==> src/rtl/grain_prog_loader.sv <==
// Bitstream loader for the fabric configuration chain: resets the chain, then
// shifts each accepted byte out MSB first on prog_clk while capturing readback.
//
// state    | meaning
// ---------+------------------------------------------------------------
// ST_IDLE  | waiting for start, all outputs low
// ST_RESET | prog_rst held high for RST_CYCLES clk cycles
// ST_LOAD  | s_ready high, waiting for the next bitstream byte
// ST_SHIFT | 8 bits, each a low then a high prog_clk phase of CLK_DIV cycles
// ST_DONE  | one-cycle done strobe before returning to idle
module grain_prog_loader #(
  parameter int CLK_DIV    = 4,
  parameter int RST_CYCLES = 16
) (
  input  logic       clk,
  input  logic       rst_n,
  input  logic       start,
  input  logic [7:0] s_data,
  input  logic       s_valid,
  input  logic       s_last,
  output logic       s_ready,
  output logic       prog_clk,
  output logic       prog_rst,
  output logic       prog_en,
  output logic       prog_din,
  input  logic       prog_dout,
  output logic [7:0] rb_data,
  output logic       rb_valid,
  output logic       busy,
  output logic       done
);

  typedef enum logic [2:0] {
    ST_IDLE,
    ST_RESET,
    ST_LOAD,
    ST_SHIFT,
    ST_DONE
  } state_t;

  localparam logic [7:0] DIV_RELOAD = 8'(CLK_DIV - 1);
  localparam logic [7:0] RST_RELOAD = 8'(RST_CYCLES - 1);

  state_t     state;
  logic [7:0] tmr;
  logic [2:0] bit_idx;
  logic [6:0] tx_sr;
  logic [7:0] rb_sr;
  logic       last_flag;

  always_ff @(posedge clk or negedge rst_n) begin
    if (!rst_n) begin
      state     <= ST_IDLE;
      tmr       <= 8'd0;
      bit_idx   <= 3'd0;
      tx_sr     <= 7'd0;
      rb_sr     <= 8'd0;
      last_flag <= 1'b0;
      s_ready   <= 1'b0;
      prog_clk  <= 1'b0;
      prog_rst  <= 1'b0;
      prog_en   <= 1'b0;
      prog_din  <= 1'b0;
      rb_data   <= 8'd0;
      rb_valid  <= 1'b0;
      busy      <= 1'b0;
      done      <= 1'b0;
    end else begin
      rb_valid <= 1'b0;
      done     <= 1'b0;
      case (state)
        ST_IDLE: begin
          if (start) begin
            state    <= ST_RESET;
            busy     <= 1'b1;
            prog_rst <= 1'b1;
            tmr      <= RST_RELOAD;
          end
        end

        ST_RESET: begin
          if (tmr == 8'd0) begin
            state    <= ST_LOAD;
            prog_rst <= 1'b0;
            s_ready  <= 1'b1;
          end else begin
            tmr <= tmr - 8'd1;
          end
        end

        // The first bit goes out on the accept edge so prog_din is settled
        // for the whole low phase of bit 7.
        ST_LOAD: begin
          if (s_valid && s_ready) begin
            state     <= ST_SHIFT;
            s_ready   <= 1'b0;
            tx_sr     <= s_data[6:0];
            last_flag <= s_last;
            prog_din  <= s_data[7];
            prog_en   <= 1'b1;
            prog_clk  <= 1'b0;
            bit_idx   <= 3'd0;
            tmr       <= DIV_RELOAD;
          end
        end

        ST_SHIFT: begin
          if (tmr != 8'd0) begin
            tmr <= tmr - 8'd1;
          end else if (!prog_clk) begin
            // Readback is sampled on the same edge that raises prog_clk.
            prog_clk <= 1'b1;
            rb_sr    <= {rb_sr[6:0], prog_dout};
            tmr      <= DIV_RELOAD;
          end else if (bit_idx != 3'd7) begin
            prog_clk <= 1'b0;
            bit_idx  <= bit_idx + 3'd1;
            prog_din <= tx_sr[6];
            tx_sr    <= {tx_sr[5:0], 1'b0};
            tmr      <= DIV_RELOAD;
          end else begin
            prog_clk <= 1'b0;
            prog_en  <= 1'b0;
            prog_din <= 1'b0;
            rb_data  <= rb_sr;
            rb_valid <= 1'b1;
            if (last_flag) begin
              state <= ST_DONE;
              done  <= 1'b1;
            end else begin
              state   <= ST_LOAD;
              s_ready <= 1'b1;
            end
          end
        end

        ST_DONE: begin
          state <= ST_IDLE;
          busy  <= 1'b0;
        end

        default: begin
          state    <= ST_IDLE;
          s_ready  <= 1'b0;
          prog_clk <= 1'b0;
          prog_rst <= 1'b0;
          prog_en  <= 1'b0;
          prog_din <= 1'b0;
          busy     <= 1'b0;
        end
      endcase
    end
  end

endmodule
==> config.mk <==
export PLATFORM = asap7
export DESIGN_NAME = grain_prog_loader
export DESIGN_NICKNAME = d
export VERILOG_FILES = /design/src/rtl/grain_prog_loader.sv
export SDC_FILE = /design/constraint.sdc
export NUM_CORES = 1
export LEC_CHECK = 0
export ABC_AREA = 1
export CORE_ASPECT_RATIO = 1.75
export CORE_MARGIN = 1
export CORE_UTILIZATION = 35
export CORNER = WC
export CTS_BUF_LIST = BUFx4_ASAP7_75t_R
export CTS_CLUSTER_SIZE = 12
export DETAILED_ROUTE_END_ITERATION = 8
export DONT_BUFFER_PORTS = 1
export SLEW_MARGIN = 20
export SYNTH_ARGS = -nofsm -noshare
export SYNTH_HDL_FRONTEND = slang
export SYNTH_SLANG_ARGS = --single-unit
export TNS_END_PERCENT = 30
==> constraint.sdc <==
# times in ps, capacitances in fF
create_clock -name clk -period 820 [get_ports clk]
set_input_delay 41 -clock clk [delete_from_list [all_inputs] [get_ports clk]]
set_output_delay 41 -clock clk [all_outputs]
set_load 1 [all_outputs]
==> flow_summary.rst, run 1 <==
.. list-table::
   :header-rows: 1

   * - Metric
     - Value
   * - Largest area contributor in the netlist
     - DFFASRHQNx1_ASAP7_75t_R
   * - Vias per cell
     - 5.45
   * - First-pass GRT wire length
     - 1150 µm
   * - Largest cells by area after synthesis
     - DFFASRHQNx1_ASAP7_75t_R, OAI21x1_ASAP7_75t_R, NOR2x1_ASAP7_75t_R
   * - Total power draw
     - 254 µW
   * - Clock Sinks
     - 46
   * - Area growth from synthesis to layout
     - 15.6%
   * - Count of antenna-violating nets left after detailed routing
     - 0
   * - # nets final
     - 366
   * - Detailed-route via count
     - 2490
   * - Highest-count cells in the layout ignoring fill and taps
     - INVx1_ASAP7_75t_R, OAI21x1_ASAP7_75t_R, DFFASRHQNx1_ASAP7_75t_R, TIEHIx1_ASAP7_75t_R, NOR2x1_ASAP7_75t_R
   * - Most common library cell in the layout ignoring fill and taps
     - INVx1_ASAP7_75t_R
   * - Hold buffer count at CTS
     - 19
   * - M4 demand-to-capacity share in global routing
     - 0.0172
   * - Longest Clk Path Bufs
     - 2
   * - Post-CTS setup repair buffer count
     - 0
   * - GR Overflow Total
     - 0
   * - Multi-input gate area in the final layout
     - 19.0 µm²
   * - Die Span X
     - 10.1 µm
   * - Post-synthesis simple-gate area fraction
     - 0.226
   * - Vertical die dimension
     - 16.2 µm
   * - Minimum clock period after layout
     - 550 ps
   * - Slew Limit Fails
     - 0
   * - Actual slew at the worst max-slew pin
     - 191 ps
   * - Share of layout cells above drive strength 1
     - 0.181
   * - Standard-cell row count
     - 52
   * - Avg Cell Area, Syn
     - 0.139 µm²
   * - Run status
     - complete, no violations
   * - Vias in the first global route
     - 2385
   * - Max-cap check violation count
     - 0
   * - WS Path Type
     - flip-flop to flip-flop
   * - Final Wtd Congestion
     - 0.532
   * - Total M3 wirelength after detailed routing
     - 413 µm
   * - Inst Count DP
     - 430
   * - Yosys top cell area share
     - 0.433
   * - Clock network latency to the later pin of the worst-skew pair
     - 87 ps
   * - Number of antenna diodes
     - 0
   * - Overall die area
     - 164 µm²
   * - Number of H-tree branching levels
     - 2
   * - FMAX
     - 1.82 GHz
   * - Setup repair after global routing missed its margin
     - no
   * - Worst path required time
     - 876 ps
   * - Ports placed on the boundary
     - 30
   * - Clock root cell
     - BUFx4_ASAP7_75t_R
   * - Initial core utilization
     - 0.357
   * - Count of distinct cell types in the synthesized netlist
     - 28
   * - Total M4 wirelength after detailed routing
     - 42 µm
   * - Cell area after synthesis
     - 40.3 µm²
   * - M2 Routed Length
     - 235 µm
   * - Synthesized instance count
     - 290
   * - Arr. time, crit path
     - 607 ps
   * - Routing usage on M2
     - 0.103
   * - Final-layout setup total negative slack
     - 0 ps
   * - Worst clock skew
     - 6.21 ps
   * - Top Usage Layer GRT
     - M3
   * - Final setup violation count
     - 0
   * - Endpoints failing hold
     - 0
   * - Maximum net fanout on the critical path
     - 17
   * - Final routed wire length divided by cell count
     - 1.56 µm
   * - Power density of the placed cells
     - 5460 nW/µm²
   * - Clock transition at the register clock pins on the worst setup and hold paths after CTS
     - 44 ps
   * - Reg2Reg Depth
     - 6
   * - Maximum ir drop on the vdd rail
     - 0.00139 V
   * - All-Layer GR Usage
     - 0.0565
   * - Xor/xnor cell area share of the yosys netlist
     - 0.0119
   * - Area fraction in compound gates after synthesis
     - 0.233
   * - Fraction of M3 tracks used by global routing
     - 0.133
   * - Number of detailed-route iterations in the first pass
     - 2
   * - Combinational family with the most area after synthesis
     - compound AO/OA/AOI/OAI gates
   * - Flop and latch count out of synthesis
     - 46
   * - Floorplan Core Area
     - 113 µm²
   * - Kind of launch point of the worst setup path
     - flip-flop
   * - Residual DRC count
     - 0
   * - TritonCTS clock tree
     - built
   * - Design area
     - 46.6 µm²
   * - Placed Area
     - 44.0 µm²
   * - Post-route fraction of the period consumed by the critical path
     - 0.671
   * - Classification of the worst-slack hold path
     - input pin to asynchronous set/reset pin
   * - FILL cells
     - 598
   * - Max-slew headroom at the worst pin
     - 0.404
   * - CTS Buf Count
     - 5
   * - Fin cells
     - 457
   * - Sequential element share of the synthesized area
     - 0.433
   * - Iteration-0 DRC count of the detailed router
     - 80
   * - Combined flip-flop and latch cell area
     - 17.4 µm²
   * - Routed Wire Length
     - 712 µm
   * - Number of buffers inserted by port buffering
     - 0
   * - Type of element capturing the critical path
     - flip-flop
   * - Yosys warnings
     - 1
   * - Leakage dissipation
     - 0.401 µW
   * - Detailed-placement wirelength estimate
     - 535 µm
   * - Adder and majority cell fraction of the synthesized area
     - 0
   * - Pin count of the biggest net entering global routing
     - 47
cell families (layout without fill, tap and decap cells):
| group | count (synthesis) | count (layout) |
|---|---|---|
| and+or+nand+nor | 90 | 90 |
| AOI/OAI and AO/OA | 87 | 87 |
| buffers and inverters | 63 | 81 |
| DFF | 46 | 46 |
| xor gates and xnor gates | 3 | 3 |
| other | 1 | 46 |
routing by layer:
layer  part of all wire  vias up
M1                    -      978
M2                 0.33     1407
M3                 0.58       82
M4                0.059       23
M5                0.029        0
M6                    0        0
M7                    0        -
sequential cells by signal, summed over array words and instances, names as in the netlist:
| signal | count |
|---|---|
| rb_data | 8 |
| rb_sr | 8 |
| tmr | 8 |
| tx_sr | 7 |
| bit_idx | 3 |
| state | 3 |
| busy | 1 |
| done | 1 |
| last_flag | 1 |
| prog_clk | 1 |
| prog_din | 1 |
| prog_en | 1 |
| prog_rst | 1 |
| rb_valid | 1 |
| s_ready | 1 |
final timing paths:
kind	startpoint	end	slack [ps]
worst max-delay path	state[2]	tx_sr[6]	270
worst min-delay path	rst_n	tmr[0]	0.9
worst max register to register	state[2]	tx_sr[6]	270
worst min register to register	prog_clk	prog_clk	97
max in group asynchronous	rst_n	rb_data[6]	778
min in group clk	s_data[2]	tx_sr[2]	1
synth_stat cells:
library cell and n:
INVx1_ASAP7_75t_R 47, DFFASRHQNx1_ASAP7_75t_R 46, OAI21x1_ASAP7_75t_R 46, NOR2x1_ASAP7_75t_R 37, NAND2x1_ASAP7_75t_R 29, AO21x1_ASAP7_75t_R 21
AOI21x1_ASAP7_75t_R 9, AO21x2_ASAP7_75t_R 6, NAND2x2_ASAP7_75t_R 5, NOR2x2_ASAP7_75t_R 5, OA21x2_ASAP7_75t_R 5, NAND3x1_ASAP7_75t_R 4
AND2x2_ASAP7_75t_R 3, BUFx3_ASAP7_75t_R 3, BUFx6f_ASAP7_75t_R 3, INVx2_ASAP7_75t_R 3, XOR2x2_ASAP7_75t_R 3, BUFx12f_ASAP7_75t_R 2
INVx3_ASAP7_75t_R 2, NOR3x1_ASAP7_75t_R 2, OR2x2_ASAP7_75t_R 2, AND3x1_ASAP7_75t_R 1, BUFx2_ASAP7_75t_R 1, INVx4_ASAP7_75t_R 1
INVx5_ASAP7_75t_R 1, NAND3x2_ASAP7_75t_R 1, OR3x1_ASAP7_75t_R 1, TIEHIx1_ASAP7_75t_R 1
stage by stage:
stage / util / hold WS [ps] / setup slack [ps]
2_1_floorplan: - / 12.8 / 384
3_3_place_gp: 0.390 / 16.1 / 286
3_5_place_dp: 0.390 / 15.9 / 275
4_1_cts: 0.412 / 0.159 / 272
5_1_grt: 0.412 / 0.552 / 249
6_report: 0.412 / 0.948 / 270
worst max-delay path, stage by stage, from the launching register on:
cell,delay [ps]
DFFASRHQNx1_ASAP7_75t_R,162
NAND3x2_ASAP7_75t_R,78
INVx4_ASAP7_75t_R,53
NAND2x2_ASAP7_75t_R,39
NAND2x1_ASAP7_75t_R,70
OR2x2_ASAP7_75t_R,85
OAI21x1_ASAP7_75t_R,26
power breakdown:
group	total [µW]	switching, µW	leakage [µW]	internal [µW]
Sequential	77.8	15.0	0.0954	62.7
Combinational	147	94.3	0.293	51.9
Clock	29.8	19.3	0.0130	10.4
Total	254	129	0.401	125
cell type report:
class / count / area share
inverter: 54 / 0.0551
clock inverter: 3 / 0.0106
tap: 104 / 0.0651
sequential: 46 / 0.374
clock buffer: 5 / 0.0110
tie: 46 / 0.0432
multi-input combinational: 180 / 0.407
timing repair buffer: 19 / 0.0335
Note: power is estimated with default switching activity, not from simulation.
==> run 2: changes to the inputs <==
- ABC_AREA: 1 -> 0
- clock period: 820 -> 550 ps (I/O delays scaled with it)
==> flow_summary.rst, run 2 <==
.. list-table::
   :header-rows: 1

   * - Metric
     - Value
   * - Setup Slack @ Placement
     - 94.5 ps (was 275 ps)
   * - FMAX
     - 2.13 GHz (was 1.82 GHz)
   * - Residual DRC count
     - 0 (unchanged)
   * - Overall die area
     - 150 µm² (was 164 µm²)
   * - GR Overflow Total
     - 0 (unchanged)
   * - Avg Cell Area, Syn
     - 0.145 µm² (was 0.139 µm²)
   * - Final-layout setup total negative slack
     - 0 ps (unchanged)
   * - TritonCTS clock tree
     - built (unchanged)
   * - WS Path Type
     - flip-flop to flip-flop (unchanged)
   * - Max-cap check violation count
     - 0 (unchanged)
   * - Combined flip-flop and latch cell area
     - 17.4 µm² (unchanged)
   * - Vertical die dimension
     - 15.5 µm (was 16.2 µm)
   * - Run status
     - complete, no violations (unchanged)
   * - CTS Buf Count
     - 5 (unchanged)
   * - Max-slew headroom at the worst pin
     - 0.564 (was 0.404)
   * - Worst path required time
     - 606 ps (was 876 ps)
   * - Final Wtd Congestion
     - 0.506 (was 0.532)
   * - Initial core utilization
     - 0.358 (was 0.357)
   * - Arr. time, crit path
     - 525 ps (was 607 ps)
   * - # nets final
     - 334 (was 366)
   * - Terminus of the critical flop-to-flop path
     - tx_sr[0] (was tx_sr[6])
   * - Largest area contributor in the netlist
     - DFFASRHQNx1_ASAP7_75t_R (unchanged)
   * - Ports placed on the boundary
     - 30 (unchanged)
   * - Synth cell count leaders
     - DFFASRHQNx1_ASAP7_75t_R, INVx1_ASAP7_75t_R, AO21x1_ASAP7_75t_R, NAND2x1_ASAP7_75t_R, OA21x2_ASAP7_75t_R (was INVx1_ASAP7_75t_R, DFFASRHQNx1_ASAP7_75t_R, OAI21x1_ASAP7_75t_R, NOR2x1_ASAP7_75t_R, NAND2x1_ASAP7_75t_R)
   * - Leakage dissipation
     - 0.393 µW (was 0.401 µW)
   * - Clock network latency to the later pin of the worst-skew pair
     - 85 ps (was 87 ps)
   * - Cell area after synthesis
     - 36.3 µm² (was 40.3 µm²)
   * - Clock share of power
     - 0.123 (was 0.117)
   * - Minimum setup slack among reg-to-reg paths
     - 81 ps (was 270 ps)
   * - Slew Limit Fails
     - 0 (unchanged)
   * - Clock root cell
     - BUFx4_ASAP7_75t_R (unchanged)
   * - Classification of the worst-slack hold path
     - input pin to asynchronous set/reset pin (unchanged)
   * - Maximum ir drop on the vdd rail
     - 0.00171 V (was 0.00139 V)
   * - Endpoints failing hold
     - 0 (unchanged)
   * - Maximum net fanout on the critical path
     - 10 (was 17)
   * - Clock transition at the register clock pins on the worst setup and hold paths after CTS
     - 41 ps (was 44 ps)
   * - Final Util
     - 0.423 (was 0.412)
   * - Iteration-0 DRC count of the detailed router
     - 55 (was 80)
   * - Multi-input gate area in the final layout
     - 15.8 µm² (was 19.0 µm²)
   * - P_int
     - 203 µW (was 125 µW)
   * - Setup repair after global routing missed its margin
     - no (unchanged)
   * - Sequential element share of the synthesized area
     - 0.481 (was 0.433)
   * - Reg2Reg Depth
     - 7 (was 6)
   * - Share of flip-flops with an asynchronous set or reset after synthesis
     - 1.00 (unchanged)
   * - Proportion of power drawn by combinational gates
     - 0.493 (was 0.577)
   * - Minimum clock period after layout
     - 469 ps (was 550 ps)
   * - Final routed wire length divided by cell count
     - 1.53 µm (was 1.56 µm)
   * - Cell with the most instances after synthesis
     - DFFASRHQNx1_ASAP7_75t_R (was INVx1_ASAP7_75t_R)
   * - Total M4 wirelength after detailed routing
     - 38 µm (was 42 µm)
   * - Synthesized instance count
     - 251 (was 290)
   * - Number of buffers inserted by port buffering
     - 0 (unchanged)
   * - Vias per cell
     - 5.70 (was 5.45)
   * - Worst clock skew
     - 6.58 ps (was 6.21 ps)
   * - Sequential cell fraction of total power
     - 0.383 (was 0.306)
   * - Largest registers
     - rb_data x8, rb_sr x8, tmr x8 (unchanged)
   * - Number of detailed-route iterations in the first pass
     - 3 (was 2)
   * - PnR worst setup slack
     - 80.9 ps (was 270 ps)
   * - First-pass GRT wire length
     - 1040 µm (was 1150 µm)
   * - Type of element capturing the critical path
     - flip-flop (unchanged)
   * - Detailed-route via count
     - 2388 (was 2490)
   * - Detailed-placement wirelength estimate
     - 488 µm (was 535 µm)
   * - Final setup violation count
     - 0 (unchanged)
   * - Floorplan Core Area
     - 101 µm² (was 113 µm²)
   * - Die Span X
     - 9.70 µm (was 10.1 µm)
   * - Number of antenna diodes
     - 0 (unchanged)
   * - Yosys top cell area share
     - 0.481 (was 0.433)
   * - M2 Routed Length
     - 211 µm (was 235 µm)
   * - Total M3 wirelength after detailed routing
     - 365 µm (was 413 µm)
   * - Actual slew at the worst max-slew pin
     - 139 ps (was 191 ps)
   * - Vias in the first global route
     - 2203 (was 2385)
   * - P_sw
     - 133 µW (was 129 µW)
   * - Area growth from synthesis to layout
     - 18.2% (was 15.6%)
   * - Prevailing post-synth register cell
     - DFFASRHQNx1_ASAP7_75t_R (unchanged)
   * - Pin count of the biggest net entering global routing
     - 47 (unchanged)
   * - Routed Wire Length
     - 640 µm (was 712 µm)
   * - Count of antenna-violating nets left after detailed routing
     - 0 (unchanged)
   * - Power density of the placed cells
     - 7850 nW/µm² (was 5460 nW/µm²)
   * - Standard-cell row count
     - 49 (was 52)
   * - Count of distinct cell types in the synthesized netlist
     - 34 (was 28)
   * - Kind of launch point of the worst setup path
     - flip-flop (unchanged)
   * - All-Layer GR Usage
     - 0.0538 (was 0.0565)
   * - Reg-to-reg critical path startpoint
     - tmr[1] (was state[2])
   * - Clock Sinks
     - 46 (unchanged)
   * - Switching portion of total power
     - 0.396 (was 0.506)
   * - Longest Clk Path Bufs
     - 2 (unchanged)
   * - Post-CTS setup repair buffer count
     - 0 (unchanged)
   * - Post-route fraction of the period consumed by the critical path
     - 0.853 (was 0.671)
   * - Yosys warnings
     - 1 (unchanged)
   * - Number of H-tree branching levels
     - 2 (unchanged)
   * - Largest cells by area after synthesis
     - DFFASRHQNx1_ASAP7_75t_R, OA21x2_ASAP7_75t_R, AO21x1_ASAP7_75t_R (was DFFASRHQNx1_ASAP7_75t_R, OAI21x1_ASAP7_75t_R, NOR2x1_ASAP7_75t_R)
   * - FILL cells
     - 525 (was 598)
   * - Share of layout cells above drive strength 1
     - 0.293 (was 0.181)
   * - Highest-count cells in the layout ignoring fill and taps
     - DFFASRHQNx1_ASAP7_75t_R, TIEHIx1_ASAP7_75t_R, INVx1_ASAP7_75t_R (was INVx1_ASAP7_75t_R, OAI21x1_ASAP7_75t_R, DFFASRHQNx1_ASAP7_75t_R, TIEHIx1_ASAP7_75t_R, NOR2x1_ASAP7_75t_R)
   * - Flop and latch count out of synthesis
     - 46 (unchanged)
-- run 2: cell count changes after synthesis, moves of 6 or more --
cell / before / now
BUFx2_ASAP7_75t_R: 1 / 10
OA21x2_ASAP7_75t_R: 5 / 20
OR3x1_ASAP7_75t_R: 1 / 8
AND3x1_ASAP7_75t_R: 1 / 12
NOR2x1_ASAP7_75t_R: 37 / 4
OAI21x1_ASAP7_75t_R: 46 / 3
INVx1_ASAP7_75t_R: 47 / 34
AND2x2_ASAP7_75t_R: 3 / 18
NAND2x1_ASAP7_75t_R: 29 / 21
AO21x2_ASAP7_75t_R: 6 / 0
-- run 2: cells by family after synthesis --
| family | Yosys count | share of synthesized area |
|---|---|---|
| AND/OR/NAND/NOR | 78 | 0.202 |
| buffers and inverters | 50 | 0.0828 |
| other | 1 | 0.00121 |
| XOR/XNOR | 2 | 0.00884 |
| AO/OA/AOI/OAI | 74 | 0.225 |
| flip-flops | 46 | 0.481 |
-- run 2: worst max-delay path by stage --
stage | start | cells past startpoint | endpoint | slack, ps
CTS | tmr[1] | 7 | tx_sr[0] | 79
detailed placement | state[2] | 6 | bit_idx[1] | 95
floorplan | tmr[0] | 7 | s_ready | 82
global route | tmr[1] | 7 | tx_sr[0] | 63
global placement | state[2] | 5 | tx_sr[1] | 96
finish | tmr[1] | 7 | tx_sr[0] | 81
-- run 2: per-layer routing --
| metal | track usage | vias to the layer above | part of all wire |
|---|---|---|---|
| M5 | 0.0225 | 0 | 0.039 |
| M4 | 0.0173 | 22 | 0.059 |
| M1 | - | 933 | - |
| M6 | 0 | 0 | 0 |
| M7 | 0 | - | 0 |
| M3 | 0.123 | 85 | 0.57 |
| M2 | 0.0972 | 1348 | 0.33 |
-- run 2: through the flow --
stage	std cells	area (µm²)	total power, µW	hold WS (ps)
CTS	419	42.9	340	2.34
finish	419	42.9	337	4.72
detailed placement	388	40.3	292	1.38
global route	419	42.9	352	2.70
global placement	388	40.3	291	1.47
floorplan	296	38.2	282	-0.748
-- run 2: final cells by class --
cell class | count | area share
Sequential cell | 46 | 0.407
Multi-Input combinational cell | 154 | 0.368
Tap cell | 98 | 0.0666
Timing Repair Buffer | 32 | 0.0578
Tie cell | 46 | 0.0469
Inverter | 35 | 0.0360
Clock buffer | 5 | 0.0119
Clock inverter | 3 | 0.00578
-- run 2: repair_timing --
item / 4_1_cts / 5_1_grt
hold endpoints to repair: 58 / 0
endpoints found under the setup margin: 0 / 0
hold buffers: 23 / 0
-- run 2: power groups by stage --
stage / Clock, µW / Sequential (µW) / Combinational (µW)
after floorplan: 0 / 128 / 153
after global placement: 0 / 131 / 160
after detailed placement: 0 / 131 / 160
after CTS: 43.3 / 129 / 167
after global routing: 45.0 / 131 / 176
final: 41.6 / 129 / 166
-- run 2: worst max-delay path, stage by stage (launching register included) --
cell	delay, ps
DFFASRHQNx1_ASAP7_75t_R	122
AND5x2_ASAP7_75t_R	79
NAND2x1_ASAP7_75t_R	42
AOI22x1_ASAP7_75t_R	40
BUFx2_ASAP7_75t_R	56
AND4x1_ASAP7_75t_R	50
BUFx2_ASAP7_75t_R	28
AO21x1_ASAP7_75t_R	22
==> run 3: changes to the inputs <==
- GPL_ROUTABILITY_DRIVEN: not set -> 0
- clock period: 550 -> 380 ps (I/O delays scaled with it)
==> flow_summary.rst, run 3 (synthesized netlist as in run 2, its figures left out) <==
.. list-table::
   :header-rows: 1

   * - Metric
     - Value
   * - Run status
     - complete, but fails checks (was complete, no violations)
   * - Violations in the final reports
     - negative setup slack
   * - Share of layout cells above drive strength 1
     - 0.407 (was 0.293)
   * - Number of cells on the worst hold path
     - 4
   * - Number of buffers inserted by port buffering
     - 0 (unchanged)
   * - Classification of the worst-slack hold path
     - input pin to flip-flop (was input pin to asynchronous set/reset pin)
   * - Leakage dissipation
     - 0.483 µW (was 0.393 µW)
   * - Maximum ir drop on the vdd rail
     - 0.00277 V (was 0.00171 V)
   * - All-Layer GR Usage
     - 0.0598 (was 0.0538)
   * - Design area
     - 46.8 µm² (was 42.9 µm²)
   * - Initial core utilization
     - 0.358 (unchanged)
   * - PnR worst setup slack
     - -8.47 ps (was 80.9 ps)
   * - Vertical die dimension
     - 15.5 µm (unchanged)
   * - Iteration-0 DRC count of the detailed router
     - 45 (was 55)
   * - WS Path Type
     - flip-flop to flip-flop (unchanged)
   * - Final-layout setup total negative slack
     - -70.2 ps (was 0 ps)
   * - Total power draw
     - 545 µW (was 337 µW)
   * - Largest registers
     - rb_data x8, rb_sr x8, tmr x8 (unchanged)
   * - Ports placed on the boundary
     - 30 (unchanged)
   * - GR Overflow Total
     - 0 (unchanged)
   * - Setup repair after global routing missed its margin
     - yes (was no)
   * - Highest-count cells in the layout ignoring fill and taps
     - BUFx2_ASAP7_75t_R, DFFASRHQNx1_ASAP7_75t_R, TIEHIx1_ASAP7_75t_R (was DFFASRHQNx1_ASAP7_75t_R, TIEHIx1_ASAP7_75t_R, INVx1_ASAP7_75t_R)
   * - Slew Limit Fails
     - 0 (unchanged)
   * - Vias per cell
     - 5.54 (was 5.70)
   * - Clock transition at the register clock pins on the worst setup and hold paths after CTS
     - 44 ps (was 41 ps)
   * - Count of antenna-violating nets left after detailed routing
     - 0 (unchanged)
   * - First-pass GRT wire length
     - 1160 µm (was 1040 µm)
   * - Clock network latency to the later pin of the worst-skew pair
     - 87 ps (was 85 ps)
   * - Longest Clk Path Bufs
     - 2 (unchanged)
   * - Worst path required time
     - 438 ps (was 606 ps)
   * - Type of element capturing the critical path
     - flip-flop (unchanged)
   * - Minimum setup slack among reg-to-reg paths
     - -8 ps (was 81 ps)
   * - # nets final
     - 377 (was 334)
   * - Detailed-placement wirelength estimate
     - 543 µm (was 488 µm)
   * - Detailed-route via count
     - 2559 (was 2388)
   * - Most common library cell in the layout ignoring fill and taps
     - BUFx2_ASAP7_75t_R
   * - CTS Buf Count
     - 5 (unchanged)
   * - Power density of the placed cells
     - 11600 nW/µm² (was 7850 nW/µm²)
   * - Vias in the first global route
     - 2477 (was 2203)
   * - Standard-cell row count
     - 49 (unchanged)
   * - Pin count of the biggest net entering global routing
     - 47 (unchanged)
   * - Die Span X
     - 9.70 µm (unchanged)
   * - Actual slew at the worst max-slew pin
     - 123 ps (was 139 ps)
   * - Kind of launch point of the worst setup path
     - flip-flop (unchanged)
   * - Reg-to-reg critical path startpoint
     - state[1] (was tmr[1])
   * - Area growth from synthesis to layout
     - 29.1% (was 18.2%)
   * - Routed Wire Length
     - 705 µm (was 640 µm)
   * - Crit path from
     - state[1] (was tmr[1])
   * - Worst clock skew
     - 6.31 ps (was 6.58 ps)
   * - Residual DRC count
     - 0 (unchanged)
   * - Max-slew headroom at the worst pin
     - 0.616 (was 0.564)
   * - Final setup violation count
     - 20 (was 0)
   * - Post-route fraction of the period consumed by the critical path
     - 1.02 (was 0.853)
   * - Minimum clock period after layout
     - 388 ps (was 469 ps)
   * - Max-cap check violation count
     - 0 (unchanged)
   * - Placed Area
     - 43.4 µm² (was 40.3 µm²)
   * - Reg2Reg Depth
     - 6 (was 7)
   * - TritonCTS clock tree
     - built (unchanged)
   * - Number of antenna diodes
     - 0 (unchanged)
   * - Floorplan Core Area
     - 101 µm² (unchanged)
   * - Endpoints failing hold
     - 0 (unchanged)
   * - Overall die area
     - 150 µm² (unchanged)
   * - Clock root cell
     - BUFx4_ASAP7_75t_R (unchanged)
   * - Arr. time, crit path
     - 446 ps (was 525 ps)
   * - Number of detailed-route iterations in the first pass
     - 4 (was 3)
   * - Final routed wire length divided by cell count
     - 1.53 µm (about the same)
   * - Final Util
     - 0.462 (was 0.423)
   * - Hold_sp
     - s_data[0]
   * - FMAX
     - 2.57 GHz (was 2.13 GHz)
   * - Clock Sinks
     - 46 (unchanged)
   * - Maximum net fanout on the critical path
     - 5 (was 10)
   * - Number of H-tree branching levels
     - 2 (unchanged)
[run 3: cell count changes in the layout (fill, tap and decap cells not counted), sizes merged]
cell	before	now
BUF	37	80
[run 3: path summary, 6_finish.rpt]
kind                       endpoint
max in group asynchronous   prog_en
min in group asynchronous    tmr[1]
hold / removal             tx_sr[0]
setup / recovery             tmr[3]
setup reg to reg             tmr[3]
hold reg to reg            tx_sr[4]
[run 3: worst max-delay path, cell delays in order (launching register included)]
cell and delay [ps]:
DFFASRHQNx1_ASAP7_75t_R 106, BUFx3_ASAP7_75t_R 44, OR3x1_ASAP7_75t_R 52, AO221x2_ASAP7_75t_R 71, BUFx6f_ASAP7_75t_R 37, NAND2x1_ASAP7_75t_R 15
OA21x2_ASAP7_75t_R 33
[run 3: final cells by class]
| type | instances | area, µm² |
|---|---|---|
| Clock buffer | 5 | 0.510 |
| Clock inverter | 3 | 0.306 |
| Inverter | 35 | 1.57 |
| Tie cell | 46 | 2.01 |
| Sequential cell | 46 | 17.4 |
| Timing Repair Buffer | 75 | 6.09 |
| Fill cell | 558 | 54.6 |
| Multi-Input combinational cell | 154 | 16.1 |
| Tap cell | 98 | 2.86 |
[run 3: timing repair]
item,4_1_cts,5_1_grt
setup buffers,2,3
hold endpoints to repair,58,0
endpoints found under the setup margin,32,32
cloned,1,0
pin swaps,9,5
hold buffers,24,0
[run 3: metrics by stage]
step	hold slack, ps	setup WS, ps	std cells
after CTS	3.01	-8.56	459
after global routing	2.20	-19.8	462
after floorplan	-9.25	-82.6	296
after detailed placement	-7.58	-18.8	424
final	4.68	-8.47	462
after global placement	-7.66	-14.4	424
[run 3: where the power goes]
group / internal [µW] / switching, µW / leakage [µW]
registers: 153 / 26.0 / 0.101
logic: 156 / 145 / 0.369
clock network: 22.8 / 41.1 / 0.0136
[run 3: routing by layer]
metal  wire, µm  GRT usage
M4           34     0.0170
M5           27     0.0220
M2          236      0.107
M3          406      0.141
M6            0          0
M7            0          0
